The PDK used here is ASAP7 with modified .lib files: the timing, capacitance and power values were changed, while the .lef, .gds and wire RC files are unchanged. All results below are for the modified .lib, and differ from what the original PDK gives.

$ cat src/rtl/led_trail_pwm.sv
// LED comet-trail driver: full brightness while lit, then a linear PWM fade-out.
// Latency: pattern to led_out is 2 cycles; no backpressure, and en=0 freezes the state and blanks the outputs.
// Defining LED_TRAIL_GAMMA_EN squares the duty value so the fade looks smoother to the eye.
module led_trail_pwm #(
    parameter int PWM_BITS  = 4,
    parameter int DECAY_DIV = 16
) (
    input  logic       clk,
    input  logic       rst,
    input  logic       en,
    input  logic [7:0] pattern_in,
    output logic [7:0] led_out,
    output logic       frame_tick
);
    localparam int DW = (DECAY_DIV > 1) ? $clog2(DECAY_DIV) : 1;
    localparam logic [PWM_BITS-1:0] MAX      = '1;
    localparam logic [DW-1:0]       DEC_LAST = DW'(DECAY_DIV - 1);

    logic [PWM_BITS-1:0] r_pwm_cnt;
    logic [DW-1:0]       r_decay_cnt;
    logic [PWM_BITS-1:0] r_level [8];
    logic [7:0]          r_led_out;
    logic                r_frame_tick;

    logic                w_wrap;
    logic                w_decay_tick;
    logic [PWM_BITS-1:0] w_duty [8];
    logic [7:0]          w_led_nxt;
`ifdef LED_TRAIL_GAMMA_EN
    logic [2*PWM_BITS-1:0] w_sq [8];
`endif

    always_comb begin
        w_wrap       = (r_pwm_cnt == MAX) && en;
        w_decay_tick = w_wrap && (r_decay_cnt == DEC_LAST);
    end

    // MAX is forced solid on: a duty compare alone would leave a one-cycle gap per period.
    always_comb begin
        for (int i = 0; i < 8; i++) begin
`ifdef LED_TRAIL_GAMMA_EN
            w_sq[i]   = {{PWM_BITS{1'b0}}, r_level[i]} * {{PWM_BITS{1'b0}}, r_level[i]};
            w_duty[i] = w_sq[i][2*PWM_BITS-1:PWM_BITS];
`else
            w_duty[i] = r_level[i];
`endif
            w_led_nxt[i] = en && ((r_level[i] == MAX) || (w_duty[i] > r_pwm_cnt));
        end
    end

    always_ff @(posedge clk) begin
        if (rst) begin
            r_pwm_cnt    <= '0;
            r_decay_cnt  <= '0;
            r_led_out    <= '0;
            r_frame_tick <= 1'b0;
            for (int i = 0; i < 8; i++) begin
                r_level[i] <= '0;
            end
        end else begin
            r_led_out    <= w_led_nxt;
            r_frame_tick <= w_wrap;
            if (en) begin
                r_pwm_cnt <= r_pwm_cnt + 1'b1;
            end
            if (w_decay_tick) begin
                r_decay_cnt <= '0;
            end else if (w_wrap) begin
                r_decay_cnt <= r_decay_cnt + 1'b1;
            end
            // A load wins over a decrement that lands in the same cycle.
            for (int i = 0; i < 8; i++) begin
                if (en && pattern_in[i]) begin
                    r_level[i] <= MAX;
                end else if (w_decay_tick && (r_level[i] != '0)) begin
                    r_level[i] <= r_level[i] - 1'b1;
                end
            end
        end
    end

    assign led_out    = r_led_out;
    assign frame_tick = r_frame_tick;
endmodule

$ cat config.mk
export PLATFORM = asap7
export DESIGN_NAME = led_trail_pwm
export DESIGN_NICKNAME = d
export VERILOG_FILES = /design/src/rtl/led_trail_pwm.sv
export SDC_FILE = /design/constraint.sdc
export NUM_CORES = 1
export LEC_CHECK = 0
export BC_NLDM_LIB_FILES = /design/modified/asap7sc7p5t_AO_RVT_FF_nldm_211120.lib /design/modified/asap7sc7p5t_INVBUF_RVT_FF_nldm_220122.lib /design/modified/asap7sc7p5t_OA_RVT_FF_nldm_211120.lib /design/modified/asap7sc7p5t_SIMPLE_RVT_FF_nldm_211120.lib /design/modified/asap7sc7p5t_SEQ_RVT_FF_nldm_220123.lib
export BUFFER_PORTS_ARGS = -buffer_cell BUFx2_ASAP7_75t_R
export CORE_UTILIZATION = 55
export CORNER = BC
export DETAILED_ROUTE_END_ITERATION = 7
export GPL_ROUTABILITY_DRIVEN = 1
export PLACE_DENSITY = 0.72
export SETUP_SLACK_MARGIN = 50.0
export SYNTH_ARGS = -nofsm -noshare
export SYNTH_HDL_FRONTEND = slang
export SYNTH_SLANG_ARGS = --single-unit
$ cat constraint.sdc
# times in ps, capacitances in fF
create_clock -name clk -period 235 [get_ports clk]
set_clock_uncertainty 10 [all_clocks]
set_input_delay 47 -clock clk [delete_from_list [all_inputs] [get_ports clk]]
set_output_delay 47 -clock clk [all_outputs]
set_load 1 [all_outputs]
$ cat asap7_excerpts/config.mk
# Excerpt of asap7/config.mk
# A value set with ?= is a default, which the design's own settings replace.
export DONT_USE_CELLS          = *x1p*_ASAP7* *xp*_ASAP7*
export DONT_USE_CELLS          += SDF* ICG*
export PLACE_DENSITY ?= 0.60
export MIN_ROUTING_LAYER       ?= M2
export MIN_CLK_ROUTING_LAYER   ?= M4
export MAX_ROUTING_LAYER       ?= M7
$ cat asap7_excerpts/tech.lef
# Excerpt of asap7/lef/asap7_tech_1x_201209.lef
LAYER M2
  TYPE ROUTING ;
  DIRECTION HORIZONTAL ;
  WIDTH 0.018 ;
  PITCH 0.045 0.036 ;
END M2
LAYER M3
  TYPE ROUTING ;
  DIRECTION VERTICAL ;
  PITCH 0.036 ;
  WIDTH 0.018 ;
END M3
LAYER M4
  TYPE ROUTING ;
  DIRECTION HORIZONTAL ;
  PITCH 0.048 ;
  WIDTH 0.024 ;
END M4
LAYER M5
  TYPE ROUTING ;
  DIRECTION VERTICAL ;
  PITCH 0.048 ;
  WIDTH 0.024 ;
END M5
LAYER M6
  TYPE ROUTING ;
  DIRECTION HORIZONTAL ;
  PITCH 0.064 ;
  WIDTH 0.032 ;
END M6
LAYER M7
  TYPE ROUTING ;
  DIRECTION VERTICAL ;
  PITCH 0.064 ;
  WIDTH 0.032 ;
  TYPE ROUTING ;
  DIRECTION VERTICAL ;
END M7
# Excerpt of asap7/lef/asap7sc7p5t_28_R_1x_220121a.lef
SITE asap7sc7p5t
  CLASS CORE ;
  SIZE 0.054 BY 0.270 ;
END asap7sc7p5t
$ cat asap7_excerpts/setRC.tcl
# Excerpt of asap7/setRC.tcl
# kohm/um and fF/um, for estimates until the routed wires are extracted.
set_layer_rc -layer M2 -resistance 4.62311E-02 -capacitance 1.84542E-01
set_layer_rc -layer M3 -resistance 3.63251E-02 -capacitance 1.53955E-01
set_layer_rc -layer M4 -resistance 2.03083E-02 -capacitance 1.89434E-01
set_layer_rc -layer M5 -resistance 1.93005E-02 -capacitance 1.71593E-01
set_layer_rc -layer M6 -resistance 1.18619E-02 -capacitance 1.76146E-01
set_layer_rc -layer M7 -resistance 1.25311E-02 -capacitance 1.47030E-01
set_wire_rc -signal -resistance 3.23151E-02 -capacitance 1.73323E-01
set_wire_rc -clock -resistance 5.13971E-02 -capacitance 1.44549E-01
$ cat asap7_excerpts/modified/cells.lib
/* modified .lib (not the original values) */
/* Excerpt of the modified library that the flow read. It holds, for a selection of cell families,
   the type with the most total area after synthesis (run 1). It also covers part of the worst setup
   path after layout (run 1). Some of that path's arcs have their delay table, with only the index
   points near the path's slews and loads. Where several tables fit an arc's edges, the slowest sets
   its delay; tables that set no delay on this path are left out. The other tables are samples, cut
   to their first index points. All files have the units and conditions of the first. Everything
   else is left out. */
/* /design/modified/asap7sc7p5t_AO_RVT_FF_nldm_211120.lib (modified) */
library (asap7sc7p5t_AO_RVT_FF_nldm_211120) {
  delay_model : table_lookup;
  capacitive_load_unit (1,ff);
  leakage_power_unit : "1pW";
  time_unit : "1ps";
  voltage_unit : "1V";
  nom_voltage : 0.77;
  lu_table_template (delay_template_7x7_x1) {
    variable_1 : input_net_transition;
    variable_2 : total_output_net_capacitance;
  }
  power_lut_template (power_template_7x7_x1) {
    variable_1 : input_transition_time;
    variable_2 : total_output_net_capacitance;
  }
  cell (AO21x1_ASAP7_75t_R) {
    area : 0.08748;
    leakage_power () {
      value : 142.706;
    }
    pin (Y) {
      direction : output;
      function : "(A1 * A2) + (B)";
      internal_power () {
        related_pin : "B";
        when : "(!A1 * !A2)";
        rise_power (power_template_7x7_x1) {
          index_1 ("5, 10, 20");
          index_2 ("0.72, 1.44, 2.88");
          values ( \
            "0.0772291, 0.0808623, 0.0840131", \
            "0.0735208, 0.0765105, 0.0797717", \
            "0.0713496, 0.0740596, 0.0775037" \
          );
        }
      }
    }
    pin (A1) {
      direction : input;
      capacitance : 0.73781;
    }
    pin (A2) {
      direction : input;
      capacitance : 0.754666;
    }
    pin (B) {
      direction : input;
      capacitance : 0.755011;
    }
  }
  cell (AOI21x1_ASAP7_75t_R) {
    area : 0.11664;
    pin (Y) {
      direction : output;
      function : "(!A1 * !B) + (!A2 * !B)";
      timing () {
        related_pin : "A2";
        timing_sense : negative_unate;
        timing_type : combinational;
        cell_rise (delay_template_7x7_x1) {
          index_1 ("10, 20, 40");
          index_2 ("0.72, 1.44, 2.88");
          values ( \
            "6.66935, 8.10373, 10.9142", \
            "8.04422, 9.70148, 12.7398", \
            "10.022, 12.0297, 15.5652" \
          );
        }
      }
    }
    pin (A1) {
      direction : input;
      capacitance : 1.47535;
    }
    pin (A2) {
      direction : input;
      capacitance : 1.29683;
    }
    pin (B) {
      direction : input;
      capacitance : 1.47753;
    }
  }
}
/* /design/modified/asap7sc7p5t_INVBUF_RVT_FF_nldm_220122.lib (modified) */
library (asap7sc7p5t_INVBUF_RVT_FF_nldm_211120) {
  lu_table_template (delay_template_7x7_x1) {
    variable_1 : input_net_transition;
    variable_2 : total_output_net_capacitance;
  }
  cell (BUFx10_ASAP7_75t_R) {
    area : 0.20412;
    pin (Y) {
      direction : output;
      function : "A";
      timing () {
        related_pin : "A";
        timing_sense : positive_unate;
        timing_type : combinational;
        cell_fall (delay_template_7x7_x1) {
          index_1 ("5, 10, 20");
          index_2 ("5.76, 11.52");
          values ( \
            "10.6054, 12.0545", \
            "11.6966, 13.1453", \
            "13.9961, 15.4294" \
          );
        }
      }
    }
    pin (A) {
      direction : input;
      capacitance : 1.6826;
    }
  }
  cell (BUFx2_ASAP7_75t_R) {
    area : 0.0729;
    leakage_power () {
      value : 102.635;
    }
    pin (Y) {
      direction : output;
      function : "A";
    }
    pin (A) {
      direction : input;
      capacitance : 0.727073;
    }
  }
  cell (INVx1_ASAP7_75t_R) {
    area : 0.04374;
    leakage_power () {
      value : 52.1859;
    }
    pin (Y) {
      direction : output;
      function : "!A";
      timing () {
        related_pin : "A";
        timing_sense : negative_unate;
        timing_type : combinational;
        cell_rise (delay_template_7x7_x1) {
          index_1 ("5, 10, 20");
          index_2 ("0.72, 1.44, 2.88");
          values ( \
            "4.37585, 6.03971, 9.29781", \
            "5.62111, 7.45655, 10.7", \
            "7.38339, 9.82141, 13.6632" \
          );
        }
      }
    }
    pin (A) {
      direction : input;
      capacitance : 0.868319;
    }
  }
}
/* /design/modified/asap7sc7p5t_OA_RVT_FF_nldm_211120.lib (modified) */
library (asap7sc7p5t_OA_RVT_FF_nldm_211120) {
  lu_table_template (delay_template_7x7_x1) {
    variable_1 : input_net_transition;
    variable_2 : total_output_net_capacitance;
  }
  cell (OA21x2_ASAP7_75t_R) {
    area : 0.10206;
    leakage_power () {
      value : 127.864;
    }
    pin (Y) {
      direction : output;
      function : "(A1 * B) + (A2 * B)";
      timing () {
        related_pin : "A1";
        timing_sense : positive_unate;
        timing_type : combinational;
        cell_rise (delay_template_7x7_x1) {
          index_1 ("5, 10, 20");
          index_2 ("1.44, 2.88");
          values ( \
            "10.7305, 12.4666", \
            "11.7331, 13.4697", \
            "13.6555, 15.3742" \
          );
        }
      }
    }
    pin (A1) {
      direction : input;
      capacitance : 0.915168;
    }
    pin (A2) {
      direction : input;
      capacitance : 0.959765;
    }
    pin (B) {
      direction : input;
      capacitance : 0.941755;
    }
  }
}
/* /design/modified/asap7sc7p5t_SIMPLE_RVT_FF_nldm_211120.lib (modified) */
library (asap7sc7p5t_SIMPLE_RVT_FF_nldm_250407) {
  lu_table_template (delay_template_7x7) {
    variable_1 : input_net_transition;
    variable_2 : total_output_net_capacitance;
  }
  power_lut_template (power_template_7x7) {
    variable_1 : input_transition_time;
    variable_2 : total_output_net_capacitance;
  }
  cell (AND3x1_ASAP7_75t_R) {
    area : 0.08748;
    cell_leakage_power : 132.189;
    leakage_power () {
      value : 132.189;
    }
    pin (Y) {
      direction : output;
      function : "(A * B * C)";
      timing () {
        related_pin : "A";
        timing_sense : positive_unate;
        timing_type : combinational;
        cell_rise (delay_template_7x7) {
          index_1 ("5, 10, 20");
          index_2 ("0.72, 1.44");
          values ( \
            "12.0258, 13.9803", \
            "12.9845, 14.9281", \
            "14.8849, 16.8388" \
          );
        }
      }
    }
    pin (A) {
      direction : input;
      capacitance : 0.705588;
    }
    pin (B) {
      direction : input;
      capacitance : 0.661443;
    }
    pin (C) {
      direction : input;
      capacitance : 0.69705;
    }
  }
  cell (MAJx2_ASAP7_75t_R) {
    area : 0.13122;
    cell_leakage_power : 194.603;
    leakage_power () {
      value : 194.603;
    }
    pin (Y) {
      direction : output;
      function : "(A * B) + (A * C) + (B * C)";
      timing () {
        related_pin : "A";
        timing_sense : positive_unate;
        timing_type : combinational;
        cell_rise (delay_template_7x7) {
          index_1 ("5, 10");
          index_2 ("1.44, 2.88");
          values ( \
            "10.2149, 11.7953", \
            "11.1027, 12.6807" \
          );
        }
      }
    }
    pin (A) {
      direction : input;
      capacitance : 0.660089;
    }
    pin (B) {
      direction : input;
      capacitance : 1.2507;
    }
    pin (C) {
      direction : input;
      capacitance : 1.07706;
    }
  }
  cell (NAND2x1_ASAP7_75t_R) {
    area : 0.08748;
    cell_leakage_power : 156.999;
    leakage_power () {
      value : 156.999;
    }
    pin (Y) {
      direction : output;
      function : "(!A) + (!B)";
      timing () {
        related_pin : "A";
        timing_sense : negative_unate;
        timing_type : combinational;
        cell_rise (delay_template_7x7) {
          index_1 ("5, 10, 20");
          index_2 ("0.72, 1.44");
          values ( \
            "6.97945, 8.78148", \
            "8.45458, 10.2674", \
            "11.0649, 13.2218" \
          );
        }
      }
      internal_power () {
        related_pin : "B";
        rise_power (power_template_7x7) {
          index_1 ("5, 10");
          index_2 ("0.72, 1.44, 2.88");
          values ( \
            "0.220143, 0.240688, 0.259485", \
            "0.200784, 0.218608, 0.23934" \
          );
        }
      }
    }
    pin (A) {
      direction : input;
      capacitance : 1.32715;
    }
    pin (B) {
      direction : input;
      capacitance : 1.32908;
    }
  }
  cell (NOR2x1_ASAP7_75t_R) {
    area : 0.08748;
    cell_leakage_power : 70.1855;
    leakage_power () {
      value : 70.1855;
    }
    pin (Y) {
      direction : output;
      function : "(!A * !B)";
      timing () {
        related_pin : "A";
        timing_sense : negative_unate;
        timing_type : combinational;
        cell_rise (delay_template_7x7) {
          index_1 ("5, 10");
          index_2 ("0.72, 1.44");
          values ( \
            "4.8051, 6.14292", \
            "5.6682, 7.04872" \
          );
        }
      }
    }
    pin (A) {
      direction : input;
      capacitance : 1.19838;
    }
    pin (B) {
      direction : input;
      capacitance : 1.21461;
    }
  }
  cell (OR3x1_ASAP7_75t_R) {
    area : 0.08748;
    cell_leakage_power : 107.754;
    leakage_power () {
      value : 107.754;
    }
    pin (Y) {
      direction : output;
      function : "(A) + (B) + (C)";
    }
    pin (A) {
      direction : input;
      capacitance : 0.758286;
    }
    pin (B) {
      direction : input;
      capacitance : 0.711297;
    }
    pin (C) {
      direction : input;
      capacitance : 0.749671;
    }
  }
  cell (OR5x1_ASAP7_75t_R) {
    area : 0.11664;
    pin (Y) {
      direction : output;
      function : "(A) + (B) + (C) + (D) + (E)";
      timing () {
        related_pin : "C";
        timing_sense : positive_unate;
        timing_type : combinational;
        cell_fall (delay_template_7x7) {
          index_1 ("5, 10, 20");
          index_2 ("0.72, 1.44, 2.88");
          values ( \
            "24.382, 26.9897, 31.2168", \
            "25.1572, 27.7633, 31.9877", \
            "26.6288, 29.2327, 33.4551" \
          );
        }
      }
    }
    pin (A) {
      direction : input;
      capacitance : 0.658114;
    }
    pin (B) {
      direction : input;
      capacitance : 0.606074;
    }
    pin (C) {
      direction : input;
      capacitance : 0.60375;
    }
    pin (D) {
      direction : input;
      capacitance : 0.604221;
    }
    pin (E) {
      direction : input;
      capacitance : 0.651513;
    }
  }
  cell (OR5x2_ASAP7_75t_R) {
    area : 0.13122;
    pin (Y) {
      direction : output;
      function : "(A) + (B) + (C) + (D) + (E)";
      timing () {
        related_pin : "E";
        timing_sense : positive_unate;
        timing_type : combinational;
        cell_fall (delay_template_7x7) {
          index_1 ("5, 10");
          index_2 ("2.88, 5.76");
          values ( \
            "34.719, 39.4127", \
            "35.4338, 40.1237" \
          );
        }
      }
    }
    pin (A) {
      direction : input;
      capacitance : 0.658025;
    }
    pin (B) {
      direction : input;
      capacitance : 0.60615;
    }
    pin (C) {
      direction : input;
      capacitance : 0.603843;
    }
    pin (D) {
      direction : input;
      capacitance : 0.603699;
    }
    pin (E) {
      direction : input;
      capacitance : 0.652387;
    }
  }
  cell (XNOR2x1_ASAP7_75t_R) {
    area : 0.17496;
    pin (Y) {
      direction : output;
      function : "(A * B) + (!A * !B)";
      timing () {
        related_pin : "B";
        timing_sense : positive_unate;
        timing_type : combinational;
        when : "A";
        cell_fall (delay_template_7x7) {
          index_1 ("10, 20, 40");
          index_2 ("0.72, 1.44");
          values ( \
            "10.1338, 11.3474", \
            "12.2107, 13.424", \
            "15.1889, 16.4397" \
          );
        }
      }
    }
    pin (A) {
      direction : input;
      capacitance : 2.2024;
    }
    pin (B) {
      direction : input;
      capacitance : 2.226;
    }
  }
  cell (XNOR2x2_ASAP7_75t_R) {
    area : 0.16038;
    cell_leakage_power : 311.817;
    leakage_power () {
      value : 311.817;
    }
    pin (Y) {
      direction : output;
      function : "(A * B) + (!A * !B)";
    }
    pin (A) {
      direction : input;
      capacitance : 1.41773;
    }
    pin (B) {
      direction : input;
      capacitance : 1.32879;
    }
  }
}
/* /design/modified/asap7sc7p5t_SEQ_RVT_FF_nldm_220123.lib (modified) */
library (asap7sc7p5t_SEQ_RVT_FF_nldm_220123) {
  lu_table_template (delay_template_7x7) {
    variable_1 : input_net_transition;
    variable_2 : total_output_net_capacitance;
  }
  power_lut_template (passive_power_template_7x1) {
    variable_1 : input_transition_time;
  }
  cell (DFFHQNx1_ASAP7_75t_R) {
    area : 0.2916;
    leakage_power () {
      value : 232.075;
    }
    pin (QN) {
      direction : output;
      function : "IQN";
      timing () {
        related_pin : "CLK";
        timing_sense : non_unate;
        timing_type : rising_edge;
        cell_fall (delay_template_7x7) {
          index_1 ("10, 20, 40, 80");
          index_2 ("0.72, 1.44");
          values ( \
            "34.4209, 38.0634", \
            "37.1902, 40.8338", \
            "41.2011, 44.8334", \
            "46.4753, 50.1108" \
          );
        }
      }
    }
    pin (CLK) {
      direction : input;
      capacitance : 0.647292;
      internal_power () {
        when : "(!D * !QN)";
        fall_power (passive_power_template_7x1) {
          index_1 ("5, 10, 20");
          values ( \
            "0.423364, 0.419947, 0.416905" \
          );
        }
      }
    }
    pin (D) {
      direction : input;
      capacitance : 0.770474;
    }
    ff (IQN,IQNN) {
      clocked_on : "CLK";
      next_state : "!D";
    }
  }
}
The following results are with the modified .lib, not the original.
After elaboration in Yosys (flattened, before gate mapping)
Memory sizes are Yosys's and may differ from the RTL's.
Cells that the tools add are included.
{"block": "classes", "add_sub_neg": 10, "n_lt_le_gt_ge": 8, "eq_ne": 10, "muxes": 74, "bitwise_logic": 16, "reduce_logical": 43}
{"cell": "two-way mux 4 bit", "n": 16}
{"cell": "two-way mux 1 bit", "n": 58}
{"cell": "== test 4 bit, second input constant", "n": 10}
{"cell": "> comparator 4 bit", "n": 8}
{"cell": "nonzero test 4 bit", "n": 8}
{"cell": "subtractor 4 x 1 -> 4 bit, second input constant", "n": 8}
{"cell": "logical AND 1 bit", "n": 26}
{"cell": "OR 1 bit", "n": 16}
{"cell": "adder 4 x 1 -> 4 bit, second input constant", "n": 2}
{"cell": "logical OR 1 bit", "n": 8}
{"cell": "OR reduction 2 bit", "n": 1}
{"block": "totals", "reg_bits": 17, "mem_bits_rw": 32, "inputBits": 11, "out_inout_bits": 9, "word_cells": 166, "mem_count": 1}
{"name": "r_level", "depth": 8, "word_bits": 4, "read_ports": 8, "rd_ports_with_merged_regs": 0, "write_ports": 8, "line_no": "21", "source": "logic [PWM_BITS-1:0] r_level [8];"}

Longest topological paths before layout
Gate-level depths: netlist (run 1).
{"block": "depth", "ltp_word": 9, "mapped_depth": 7, "ltp_nobuf": 5}

Least setup slack after synthesis (run 1)
OpenSTA, ideal clock, no wires.
{"block": "synth_timing", "path_kind": "register to register", "start": "register r_pwm_cnt[2]", "end": "memory r_level[7][2], in the netlist r_level[1][14]", "setup_ps": 15.4, "arrival_time_ps": 167.0, "required_ps": 209.6, "slack_ps": 42.6, "stages_incl_launch_ff": 7, "n_path_buf": 1, "synth_period_minus_slack_ps": 192.4, "cell_sequence": "DFFHQNx1 OR2x2 OR5x2 BUFx6f OR5x1 XNOR2x1 AOI21x1"}
{"item": "from (decl)", "line_no": "19", "source": "logic [PWM_BITS-1:0] r_pwm_cnt;"}
{"item": "from (signal assigned)", "line_no": "64", "source": "r_pwm_cnt <= r_pwm_cnt + 1'b1;"}
{"item": "to (decl)", "line_no": "21"}

The excerpt's cells in the synthesized netlist (run 1)
{"lib_cell": "DFFHQNx1", "n": 49, "area_um2": 14.288}
{"lib_cell": "AO21x1", "n": 27, "area_um2": 2.362}
{"lib_cell": "NAND2x1", "n": 26, "area_um2": 2.274}
{"lib_cell": "OR3x1", "n": 22, "area_um2": 1.925}
{"lib_cell": "OA21x2", "n": 17, "area_um2": 1.735}
{"lib_cell": "AND3x1", "n": 17, "area_um2": 1.487}
{"lib_cell": "INVx1", "n": 30, "area_um2": 1.312}
{"lib_cell": "NOR2x1", "n": 12, "area_um2": 1.050}
{"lib_cell": "XNOR2x2", "n": 6, "area_um2": 0.962}
{"lib_cell": "AOI21x1", "n": 8, "area_um2": 0.933}
{"lib_cell": "BUFx2", "n": 12, "area_um2": 0.875}
{"lib_cell": "MAJx2", "n": 6, "area_um2": 0.787}
{"lib_cell": "XNOR2x1", "n": 2, "area_um2": 0.350}
{"lib_cell": "OR5x1", "n": 2, "area_um2": 0.233}
{"lib_cell": "OR5x2", "n": 1, "area_um2": 0.131}
{"lib_cell": "types not in the excerpt (18)", "n": 85, "area_um2": 10.775}
{"lib_cell": "total", "n": 322, "area_um2": 41.480}

Worst setup path after layout (run 1), arc by arc
With extracted wires. A load is pins plus wire; the timer also models wire resistance, so a delay can differ from the table's value at that load.
{"block": "layout_launch", "path_kind": "register to register", "launch_clk_at_ps": 30.0}
{"lib_cell": "DFFHQNx1", "arc": "CLK->QN", "edge_in_out": "rise->fall", "input_wire_delay_ps": 0.0, "input_slew_ps": 25.9, "fanout": 1, "load_fF": 0.92, "arc_delay_ps": 39.4}
{"lib_cell": "BUFx3", "arc": "A->Y", "edge_in_out": "fall->fall", "input_wire_delay_ps": 0.1, "input_slew_ps": 14.2, "fanout": 4, "load_fF": 3.66, "arc_delay_ps": 11.6}
{"lib_cell": "OR2x2", "arc": "A->Y", "edge_in_out": "fall->fall", "input_wire_delay_ps": 0.2, "input_slew_ps": 6.6, "fanout": 1, "load_fF": 0.74, "arc_delay_ps": 13.0}
{"lib_cell": "OR5x2", "arc": "E->Y", "edge_in_out": "fall->fall", "input_wire_delay_ps": 0.1, "input_slew_ps": 5.2, "fanout": 3, "load_fF": 4.08, "arc_delay_ps": 36.6}
{"lib_cell": "BUFx10", "arc": "A->Y", "edge_in_out": "fall->fall", "input_wire_delay_ps": 0.3, "input_slew_ps": 17.9, "fanout": 9, "load_fF": 8.60, "arc_delay_ps": 14.0}
{"lib_cell": "OR5x1", "arc": "C->Y", "edge_in_out": "fall->fall", "input_wire_delay_ps": 0.6, "input_slew_ps": 7.2, "fanout": 1, "load_fF": 2.28, "arc_delay_ps": 29.7}
{"lib_cell": "XNOR2x1", "arc": "B->Y", "edge_in_out": "fall->fall", "input_wire_delay_ps": 0.2, "input_slew_ps": 16.5, "fanout": 1, "load_fF": 1.35, "arc_delay_ps": 12.5}
{"lib_cell": "AOI21x1", "arc": "A2->Y", "edge_in_out": "fall->rise", "input_wire_delay_ps": 0.1, "input_slew_ps": 10.7, "fanout": 1, "load_fF": 0.91, "arc_delay_ps": 7.1}
{"block": "layout_capture", "arrival_time_ps": 195.4, "required_ps": 245.9, "slack_ps": 50.4}

The following results are with the modified .lib, not the original.
==> flow_metrics.env, run 1 <==
export IMPL_achievable_frequency_ghz=5.42
export IMPL_detail_route_drc_violations=0
export IMPL_routed_via_density=7.23
export IMPL_count_of_maximum_capacitance_violations=0
export IMPL_cpMaxStageDelayCell="DFFHQNx1"
export IMPL_worstSetupPathDepth=7
export IMPL_die_extent_in_y_um=10.7
export IMPL_total_cts_buffers=5
export IMPL_cp_start_kind="flip-flop"
export IMPL_m3_usage_in_global_routing_pct=17.5
export IMPL_crit_type="flip-flop to flip-flop"
export IMPL_clock_tree_buffer_depth=2
export IMPL_fin_area_um2=45.5
export IMPL_dp_hpwl_um=529
export IMPL_final_antenna_net_count=0
export IMPL_synth_seq_area_share_pct=34.4
export IMPL_finalWeightedCongestion=0.534
export IMPL_report_final_hold_viol_count=0
export IMPL_avgSynthCellArea_um2=0.129
export IMPL_holdCritPathClass="input pin to flip-flop"
export IMPL_setup_repair_after_global_routing_missed_its_margin="true"
export IMPL_finalCriticalPeriod_ps=185
export IMPL_layout_area_overhead_vs_synth_pct=9.60
export IMPL_cts_sinks=49
export IMPL_ys_seq_elements=49
export IMPL_synth_distinct_cells=33
export IMPL_timing_worst_slew_pin_value_ps=84.7
export IMPL_post_layout_nonfiller_instances=408
export IMPL_worst_ep_required_time_ps=246
export IMPL_place_detailed_instances=396
export IMPL_count_of_vias_placed_by_the_detailed_router=2950
export IMPL_slew_violations=0
export IMPL_core_area_um2=72.3
export IMPL_globalRoute_busiestLayer="M2"
export IMPL_final_period_utilization_pct=78.5
export IMPL_critical_path_top_delay_family="simple AND/OR/NAND/NOR gates"
export IMPL_clk_pin_slew_worst_paths_ps=26
export IMPL_initialDrtViolationCount=66
export IMPL_grt_start_max_net_pins=23
export IMPL_antennaDiodeCount=0
export IMPL_grt_use_total_pct=8.40
export IMPL_net_count_after_synthesis=333
export IMPL_drive_gt1_share_pct=30.9
export IMPL_clk_root_buffer_cell="BUFx2"
export IMPL_ir_worst_vdd_mv=3.25
export IMPL_timing_hold_worst_path_depth=2
export IMPL_first_global_vias=2736
export IMPL_slew_headroom_pct=73.5
export IMPL_drt_total_wl_um=755
export IMPL_powerDensity_nw_per_um2=11200
export IMPL_outcome="complete, no violations"
export IMPL_m2_usage_pct=19.2
export IMPL_path_cells="BUFx3 -> OR2x2 -> OR5x2 -> BUFx10 -> OR5x1 -> XNOR2x1 -> AOI21x1"
export IMPL_setup_total_negative_slack_ps=0
export IMPL_worst_path_buf_inv=2
export IMPL_worst_ep_arrival_time_ps=195
export IMPL_setup_worst_path_end_class="flip-flop"
export IMPL_die_outline_area_um2=114
export IMPL_tritoncts="built"
export IMPL_clk_insertion_delay_late_ps=31
export IMPL_post_place_cell_area_um2=44.2
export IMPL_num_fill_cells=381
export IMPL_number_of_buffers_inserted_by_port_buffering=19
export IMPL_design_final_nets=356
export IMPL_syn_area_um2=41.5
export IMPL_postSynthCellCount=322
export IMPL_synthesis_yosys_warnings=1
export IMPL_grtUsagem4_pct=2.16
export IMPL_setup_violations_final=0
export IMPL_reg2reg_path_depth=7
export IMPL_route_detailed_wl_per_inst_um=1.85
export IMPL_post_layout_total_power_mw=0.510
export IMPL_slowest_delay_ps=39
export IMPL_floorplan_rows=31
export IMPL_grt_overflow=0
export IMPL_grt_pass1_wl_um=1240
export IMPL_die_width_um=10.7
export IMPL_initial_utilization_pct=57.4
export IMPL_critical_path_peak_fanout=9
export IMPL_most_common_cell_after_layout_fill_and_taps_aside="DFFHQNx1"
export IMPL_most_common_layout_cells="DFFHQNx1 (47), INVx1 (29), AO21x1 (27)"
export IMPL_ctsHtreeMaxLevel=2
export IMPL_io_pins=20
export IMPL_power_leakage_nw=42.7
export IMPL_drt_pre_antenna_iters=4
## state kept, by name (all words and copies together), names as in the netlist
signal and cells:
r_pwm_cnt 4, frame_tick 1, r_decay_cnt 4, led_out 8
r_level 32
## where the power goes
| part | internal [mW] | switching (mW) | leakage, nW |
|---|---|---|---|
| clock | 0.0291 | 0.123 | 0.489 |
| combinational | 0.0527 | 0.0774 | 29.9 |
| sequential | 0.196 | 0.0328 | 12.4 |
## cell usage after synthesis (all sizes together)
master	count	area (um^2)
DFFHQN	49	14.3
INV	30	1.31
AO21	27	2.36
NAND2	26	2.27
OR3	22	1.92
AND3	17	1.49
OA21	17	1.74
BUF	16	1.28
OAI21	13	1.52
NOR2	12	1.05
AO22	11	1.44
AND2	10	0.875
OA22	10	1.46
AOI21	8	0.933
XNOR2	8	1.31
AOI221	6	1.22
MAJ	6	0.787
OAI22	6	0.875
OR2	6	0.525
AND4	3	0.306
AND5	3	0.350
OA211	3	0.350
OR4	3	0.306
OR5	3	0.365
AOI211	2	0.350
XOR2	2	0.321
AO222	1	0.175
AO32	1	0.117
OA222	1	0.175
## stage by stage
| step | hold WS (ps) | utilization [%] | setup slack [ps] |
|---|---|---|---|
| final | 11.7 | 62.9 | 50.4 |
| after global routing | 10.6 | 62.9 | 47.7 |
| after CTS | 11.6 | 62.4 | 51.9 |
| after detailed placement | 32.3 | 61.1 | 33.7 |
| after global placement | 32.3 | 61.1 | 35.2 |
| after floorplan | 30.8 | - | 48.3 |
## worst register-to-register path, stage delays in order, from the launching register on
cell and delay (ps):
DFFHQNx1 39, BUFx3 12, OR2x2 13, OR5x2 37
BUFx10 14, OR5x1 30, XNOR2x1 13, AOI21x1 7
## routing by layer
layer,wire length (um),up-vias
M7,0,-
M6,0,0
M5,14,0
M4,51,15
M3,378,119
M2,310,1620
M1,-,1196
## worst paths after layout
kind                                    start                           end  slack [ps]
setup / recovery    r_pwm_cnt[1]$_SDFFE_PP0P_  r_level[1][14]$_SDFFCE_PP0P_          50
hold / removal                  pattern_in[5]       r_level[1][7]$_DFFE_PP_          12
setup reg to reg    r_pwm_cnt[1]$_SDFFE_PP0P_  r_level[1][14]$_SDFFCE_PP0P_          50
hold reg to reg   r_level[0][3]$_SDFFCE_PN0P_   r_level[0][3]$_SDFFCE_PN0P_          33
## timing repair
| item | in CTS | in global routing |
|---|---|---|
| resized for setup | 6 | 2 |
| setup endpoints to repair | 19 | 6 |
| setup buffers | 1 | 2 |
| hold buffers | 0 | 0 |
| pin swaps | 0 | 2 |
| gates cloned | 0 | 1 |
## kinds of logic (layout without fill, tap and decap cells)
kind of cell             count (synthesis)  in the layout  synth area share (%)
AO/OA/AOI/OAI                          106            106                  30.7
AND/OR/NAND/NOR                        105            105                  22.8
flip-flops                              49             49                  34.4
buffers and inverters                   46             70                  6.26
XOR/XNOR                                10             10                  3.94
adder cells (fa/ha/maj)                  6              6                  1.90
## cell type report
class | instances | area [um^2] | share of cell area [%]
repair buffers | 32 | 2.68 | 5.90
multi-input cells | 227 | 24.7 | 54.3
well taps | 62 | 1.81 | 3.98
clock buffers | 7 | 0.554 | 1.22
flip-flops and latches | 49 | 14.3 | 31.5
inverters | 30 | 1.33 | 2.92
clock inverters | 1 | 0.0729 | 0.160
Note: power is estimated with default switching activity, not from simulation.
==> run 2: changes to the inputs <==
- clock period: 235 -> 171 ps (I/O delays scaled with it)
The following results are with the modified .lib, not the original.
==> run 2 against run 1 <==
Against the previous run: the flow now finishes with violations (negative setup slack); first-iteration DRC count grew 14%; critical path depth shrank 1; total power grew 49%; sequential share of layout area shrank 3.9 points; fmax grew 2.9%; non-clock buffer count grew 57; cell count grew 14%; combinational power grew 77%; cell area grew 14%; setup slack lost 59 ps.
==> flow_metrics.env, run 2 (same netlist as run 1, synthesis figures left out) <==
export IMPL_routed_via_density=6.92
export IMPL_final_period_utilization_pct=105
export IMPL_finalCriticalPeriod_ps=179
export IMPL_grt_overflow=0
export IMPL_setup_violations_final=21
export IMPL_dp_hpwl_um=575
export IMPL_initialDrtViolationCount=75
export IMPL_fin_hold_ws_ps=7.16
export IMPL_die_width_um=10.7
export IMPL_cp_start_kind="flip-flop"
export IMPL_grt_pass1_wl_um=1360
export IMPL_design_final_nets=413
export IMPL_achievable_frequency_ghz=5.57
export IMPL_count_of_maximum_capacitance_violations=0
export IMPL_grt_start_max_net_pins=21
export IMPL_tritoncts="built"
export IMPL_first_global_vias=3009
export IMPL_powerDensity_nw_per_um2=14600
export IMPL_outcome="finished with violations"
export IMPL_final_antenna_net_count=0
export IMPL_drt_total_wl_um=829
export IMPL_initial_utilization_pct=57.4
export IMPL_place_worst_setup_slack_ps=-5.09
export IMPL_setup_worst_path_end_class="flip-flop"
export IMPL_die_extent_in_y_um=10.7
export IMPL_worst_ep_arrival_time_ps=191
export IMPL_floorplan_rows=31
export IMPL_critical_path_peak_fanout=6
export IMPL_die_outline_area_um2=114
export IMPL_layout_area_overhead_vs_synth_pct=25.3
export IMPL_number_of_buffers_inserted_by_port_buffering=19
export IMPL_drt_pre_antenna_iters=3
export IMPL_timing_worst_slew_pin_value_ps=54.9
export IMPL_count_of_vias_placed_by_the_detailed_router=3216
export IMPL_clk_pin_slew_worst_paths_ps=28
export IMPL_report_final_hold_viol_count=0
export IMPL_slew_headroom_pct=82.9
export IMPL_num_fill_cells=409
export IMPL_slew_violations=0
export IMPL_top_register="r_level"
export IMPL_core_area_um2=72.3
export IMPL_detail_route_drc_violations=0
export IMPL_timing_final_ws_setup_ps=-8.42
export IMPL_holdCritPathClass="input pin to flip-flop"
export IMPL_finalWeightedCongestion=0.542
export IMPL_io_pins=20
export IMPL_power_leakage_nw=52.9
export IMPL_drive_gt1_share_pct=43.9
export IMPL_cts_sinks=49
export IMPL_most_common_layout_cells="BUFx3 (66), DFFHQNx1 (44), AO21x1 (27)"
export IMPL_antennaDiodeCount=0
export IMPL_number_of_flip_flops_in_the_largest_register=32
export IMPL_violated_checks="negative setup slack"
export IMPL_clk_root_buffer_cell="BUFx2"
export IMPL_multi_input_comb_area_um2=25.3
export IMPL_total_cts_buffers=5
export IMPL_ctsHtreeMaxLevel=2
export IMPL_crit_type="flip-flop to flip-flop"
export IMPL_ir_worst_vdd_mv=4.11
export IMPL_grt_use_total_pct=9.30
export IMPL_worst_ep_required_time_ps=182
export IMPL_route_detailed_wl_per_inst_um=1.78
export IMPL_clk_insertion_delay_late_ps=31
export IMPL_most_common_cell_after_layout_fill_and_taps_aside="BUFx3"
export IMPL_clock_tree_buffer_depth=2
export IMPL_setup_repair_after_global_routing_missed_its_margin="true"
export IMPL_regArea_um2=14.4
## run 2: cell count changes in the layout (fill, tap and decap cells not counted), sizes merged
cell	previous run	this run
INV	31	32
BUF	39	95
## run 2: report_power, final
part / internal, mW / switching [mW]
registers: 0.270 / 0.0262
logic: 0.0920 / 0.138
clock network: 0.0535 / 0.179
total: 0.415 / 0.343
## run 2: worst paths after layout
path / from / endpoint / slack, ps / depth (start not counted)
max: r_pwm_cnt[2]$_SDFFE_PP0P_ / r_level[1][14]$_SDFFCE_PP0P_ / -8 / 6
min: pattern_in[5] / r_level[1][7]$_DFFE_PP_ / 7 / 3
max reg2reg: r_pwm_cnt[2]$_SDFFE_PP0P_ / r_level[1][14]$_SDFFCE_PP0P_ / -8 / 6
min reg2reg: r_level[0][5]$_SDFFCE_PN0P_ / r_level[0][5]$_SDFFCE_PN0P_ / 34 / 2
## run 2: area by class of cell
type                    count  area share [%]
well taps                  62            3.48
multi-input cells         227            48.6
clock buffers               6            1.15
inverters                  30            2.86
flip-flops and latches     49            27.6
repair buffers             89            16.0
clock inverters             2           0.281
## run 2: through the flow
step	setup TNS, ps	cells	instance area [um^2]	power, mW	utilization (%)
6_report	-79.1	465	52.0	0.758	71.9
3_5_place_dp	-64.0	439	48.2	0.518	66.7
2_1_floorplan	-195	322	41.7	0.474	-
4_1_cts	-23.9	461	51.3	0.752	70.9
5_1_grt	-146	465	52.0	0.783	71.9
3_3_place_gp	-45.5	439	48.2	0.516	66.7
## run 2: repair_timing
item	in CTS	in global routing
hold buffers	1	0
hold endpoints to repair	1	0
endpoints found under the setup margin	57	56
gates resized for setup	32	6
pin swaps	15	6
setup buffers	11	4
gates cloned	2	0
## run 2: critical path, cell delays in order (launching register included)
cell and delay (ps):
DFFHQNx2 48, OR2x2 16, OR5x2 33, BUFx3 13
OR5x1 30, XNOR2x1 12, AOI21x1 7
## run 2: layer usage
layer	vias up	global-route usage [%]	wire length [um]
M1	1309	-	-
M2	1748	21.1	334
M3	144	19.8	416
M4	15	2.16	66
M5	0	1.69	11
M6	0	0	0
M7	-	0	0
==> run 3: changes to the inputs <==
- ABC_AREA: unset -> 1
The following results are with the modified .lib, not the original.
==> run 3 against run 2 <==
Against the previous run: the flow now finishes without violations; setup slack better by 29 ps; highest routed layer unchanged; combinational power increased by 32%; die area increased by 6.9%; largest power group is now combinational logic; synthesized cell count grew 14%; count of clock-buffer cells in the layout is 1 higher; critical path depth is the same; worst hold slack lost 0.85 ps.
==> flow_metrics.env, run 3 <==
export IMPL_most_common_cell_in_the_synthesized_netlist="DFFHQNx1"
export IMPL_finalWeightedCongestion=0.543
export IMPL_synth_top_area_cell="DFFHQNx1"
export IMPL_clock_tree_buffer_depth=2
export IMPL_yosys_top_cell_area_share_pct=31.7
export IMPL_achievable_frequency_ghz=6.65
export IMPL_die_width_um=11.0
export IMPL_critical_path_peak_fanout=15
export IMPL_die_outline_area_um2=122
export IMPL_most_common_cell_after_layout_fill_and_taps_aside="BUFx3"
export IMPL_route_detailed_wl_per_inst_um=1.59
export IMPL_die_extent_in_y_um=11.0
export IMPL_report_final_hold_viol_count=0
export IMPL_design_final_nets=435
export IMPL_detail_route_drc_violations=0
export IMPL_m3RoutedLength_um=420
export IMPL_synthesis_yosys_warnings=1
export IMPL_total_cts_buffers=5
export IMPL_worst_ep_arrival_time_ps=159
export IMPL_net_count_after_synthesis=379
export IMPL_drive_gt1_share_pct=39.9
export IMPL_outcome="complete, no violations"
export IMPL_fin_hold_ws_ps=6.31
export IMPL_dp_hpwl_um=567
export IMPL_layout_area_overhead_vs_synth_pct=19.2
export IMPL_setup_repair_after_global_routing_missed_its_margin="true"
export IMPL_grt_use_total_pct=8.11
export IMPL_drt_pre_antenna_iters=4
export IMPL_clk_insertion_delay_late_ps=31
export IMPL_syn_area_um2=45.0
export IMPL_io_pins=20
export IMPL_synth_seq_area_share_pct=31.7
export IMPL_grt_pass1_wl_um=1310
export IMPL_slew_violations=0
export IMPL_grt_start_max_net_pins=16
export IMPL_initial_utilization_pct=56.0
export IMPL_post_synth_main_area_contributors="DFFHQNx1 (32%), AO21x1 (8.2%), AND3x1 (8.0%)"
export IMPL_ff2ff_setup_slack_ps=21
export IMPL_powerDensity_nw_per_um2=14900
export IMPL_antennaDiodeCount=0
export IMPL_setup_total_negative_slack_ps=0
export IMPL_power_leakage_nw=55.2
export IMPL_top_register="r_level"
export IMPL_synth_ff_type="DFFHQNx1"
export IMPL_clk_root_buffer_cell="BUFx2"
export IMPL_routed_via_density=6.67
export IMPL_final_antenna_net_count=0
export IMPL_synth_commonest_cells="DFFHQNx1 (49), INVx1 (43), AO21x1 (42)"
export IMPL_clk_pin_slew_worst_paths_ps=25
export IMPL_slew_headroom_pct=84.0
export IMPL_avgSynthCellArea_um2=0.122
export IMPL_ir_worst_vdd_mv=3.90
export IMPL_tritoncts="built"
export IMPL_place_worst_setup_slack_ps=13.6
export IMPL_initialDrtViolationCount=71
export IMPL_ctsHtreeMaxLevel=2
export IMPL_worst_ep_required_time_ps=180
export IMPL_dr_wl_m4_um=48
export IMPL_postSynth_asyncResetShare_pct=0
export IMPL_timing_final_ws_setup_ps=20.5
export IMPL_final_period_utilization_pct=88.0
export IMPL_cts_sinks=49
export IMPL_number_of_flip_flops_in_the_largest_register=32
export IMPL_core_area_um2=80.4
export IMPL_most_common_layout_cells="BUFx3 (54), AND3x1 (40), DFFHQNx1 (39)"
export IMPL_m2_length_um=290
export IMPL_grt_overflow=0
export IMPL_timing_worst_slew_pin_value_ps=51.3
export IMPL_number_of_buffers_inserted_by_port_buffering=19
export IMPL_floorplan_rows=33
export IMPL_drt_total_wl_um=779
export IMPL_finalCriticalPeriod_ps=150
export IMPL_count_of_vias_placed_by_the_detailed_router=3269
export IMPL_synth_distinct_cells=30
export IMPL_crit_type="flip-flop to flip-flop"
export IMPL_cp_start_kind="flip-flop"
export IMPL_count_of_maximum_capacitance_violations=0
export IMPL_ys_seq_elements=49
export IMPL_setup_violations_final=0
export IMPL_first_global_vias=3040
export IMPL_setup_worst_path_end_class="flip-flop"
export IMPL_holdCritPathClass="input pin to flip-flop"
export IMPL_postSynthCellCount=368
==> run 3: changes by cell type in the layout (fill, tap and decap cells not counted), sizes merged, moves of 6 or more <==
cell	delta
AND3	+24
OR3	-18
AOI21	+17
AO21	+15
OAI22	+14
BUF	-12
INV	+12
XOR2	+12
AO22	-9
OA22	-9
NOR2	+8
OA21	-8
XNOR2	-8
AOI221	-6
==> run 3: final timing paths <==
| check | startpoint | to | cells after the start |
|---|---|---|---|
| worst max register to register | r_pwm_cnt[0]$_SDFFE_PP0P_ | r_level[0][7]$_SDFFCE_PN0P_ | 6 |
| worst min-delay path | rst | r_pwm_cnt[3]$_SDFFE_PP0P_ | 2 |
| worst min register to register | r_level[1][6]$_DFFE_PP_ | r_level[1][6]$_DFFE_PP_ | 1 |
| worst max-delay path | r_pwm_cnt[0]$_SDFFE_PP0P_ | r_level[0][7]$_SDFFCE_PN0P_ | 6 |
==> run 3: timing repair <==
action / CTS / global route
gates cloned: 1 / 0
setup buffers: 22 / 0
pin swaps: 19 / 10
endpoints found under the setup margin: 56 / 56
hold buffers: 0 / 0
resized for setup: 34 / 4
==> run 3: layer usage <==
metal / up-vias / track usage (%) / part of all wire [%]
M1: 1353 / - / -
M2: 1766 / 17.5 / 37
M3: 130 / 18.0 / 54
M4: 20 / 1.51 / 6.2
M5: 0 / 1.98 / 2.4
M6: 0 / 0 / 0
M7: - / 0 / 0
==> run 3: kinds of logic after synthesis <==
| kind of cell | count (synthesis) | synth area share [%] |
|---|---|---|
| xor+xnor | 14 | 4.99 |
| buf+inv | 71 | 9.46 |
| compound gates | 120 | 29.8 |
| simple gates | 108 | 22.3 |
| fa+ha+maj | 6 | 1.75 |
| flops | 49 | 31.7 |
==> run 3: layout make-up <==
class	count	area (um^2)
fill	436	26.7
inverter	44	2.29
clock buffer	7	0.554
timing repair buffer	76	7.19
sequential	49	14.4
tap	66	1.92
multi-input combinational	248	27.3
==> run 3: metrics by stage <==
step	cells	instance area (um^2)	power (mW)	utilization, %
5_1_grt	490	53.7	0.825	66.8
2_1_floorplan	368	45.8	0.554	-
3_3_place_gp	460	49.9	0.590	62.1
4_1_cts	490	53.4	0.796	66.5
6_report	490	53.7	0.797	66.8
3_5_place_dp	460	49.9	0.593	62.1
==> run 3: report_power, final <==
group	total, mW	internal [mW]	switching (mW)
clock network	0.197	0.0377	0.159
registers	0.297	0.270	0.0269
logic	0.303	0.117	0.187
==> run 3: critical path: stages (launching register included) <==
cell and delay [ps]:
DFFHQNx1 51, NOR2x2 11, NAND2x2 12, NOR3x2 11, BUFx6f 13, AO21x2 22
OAI22x1 7
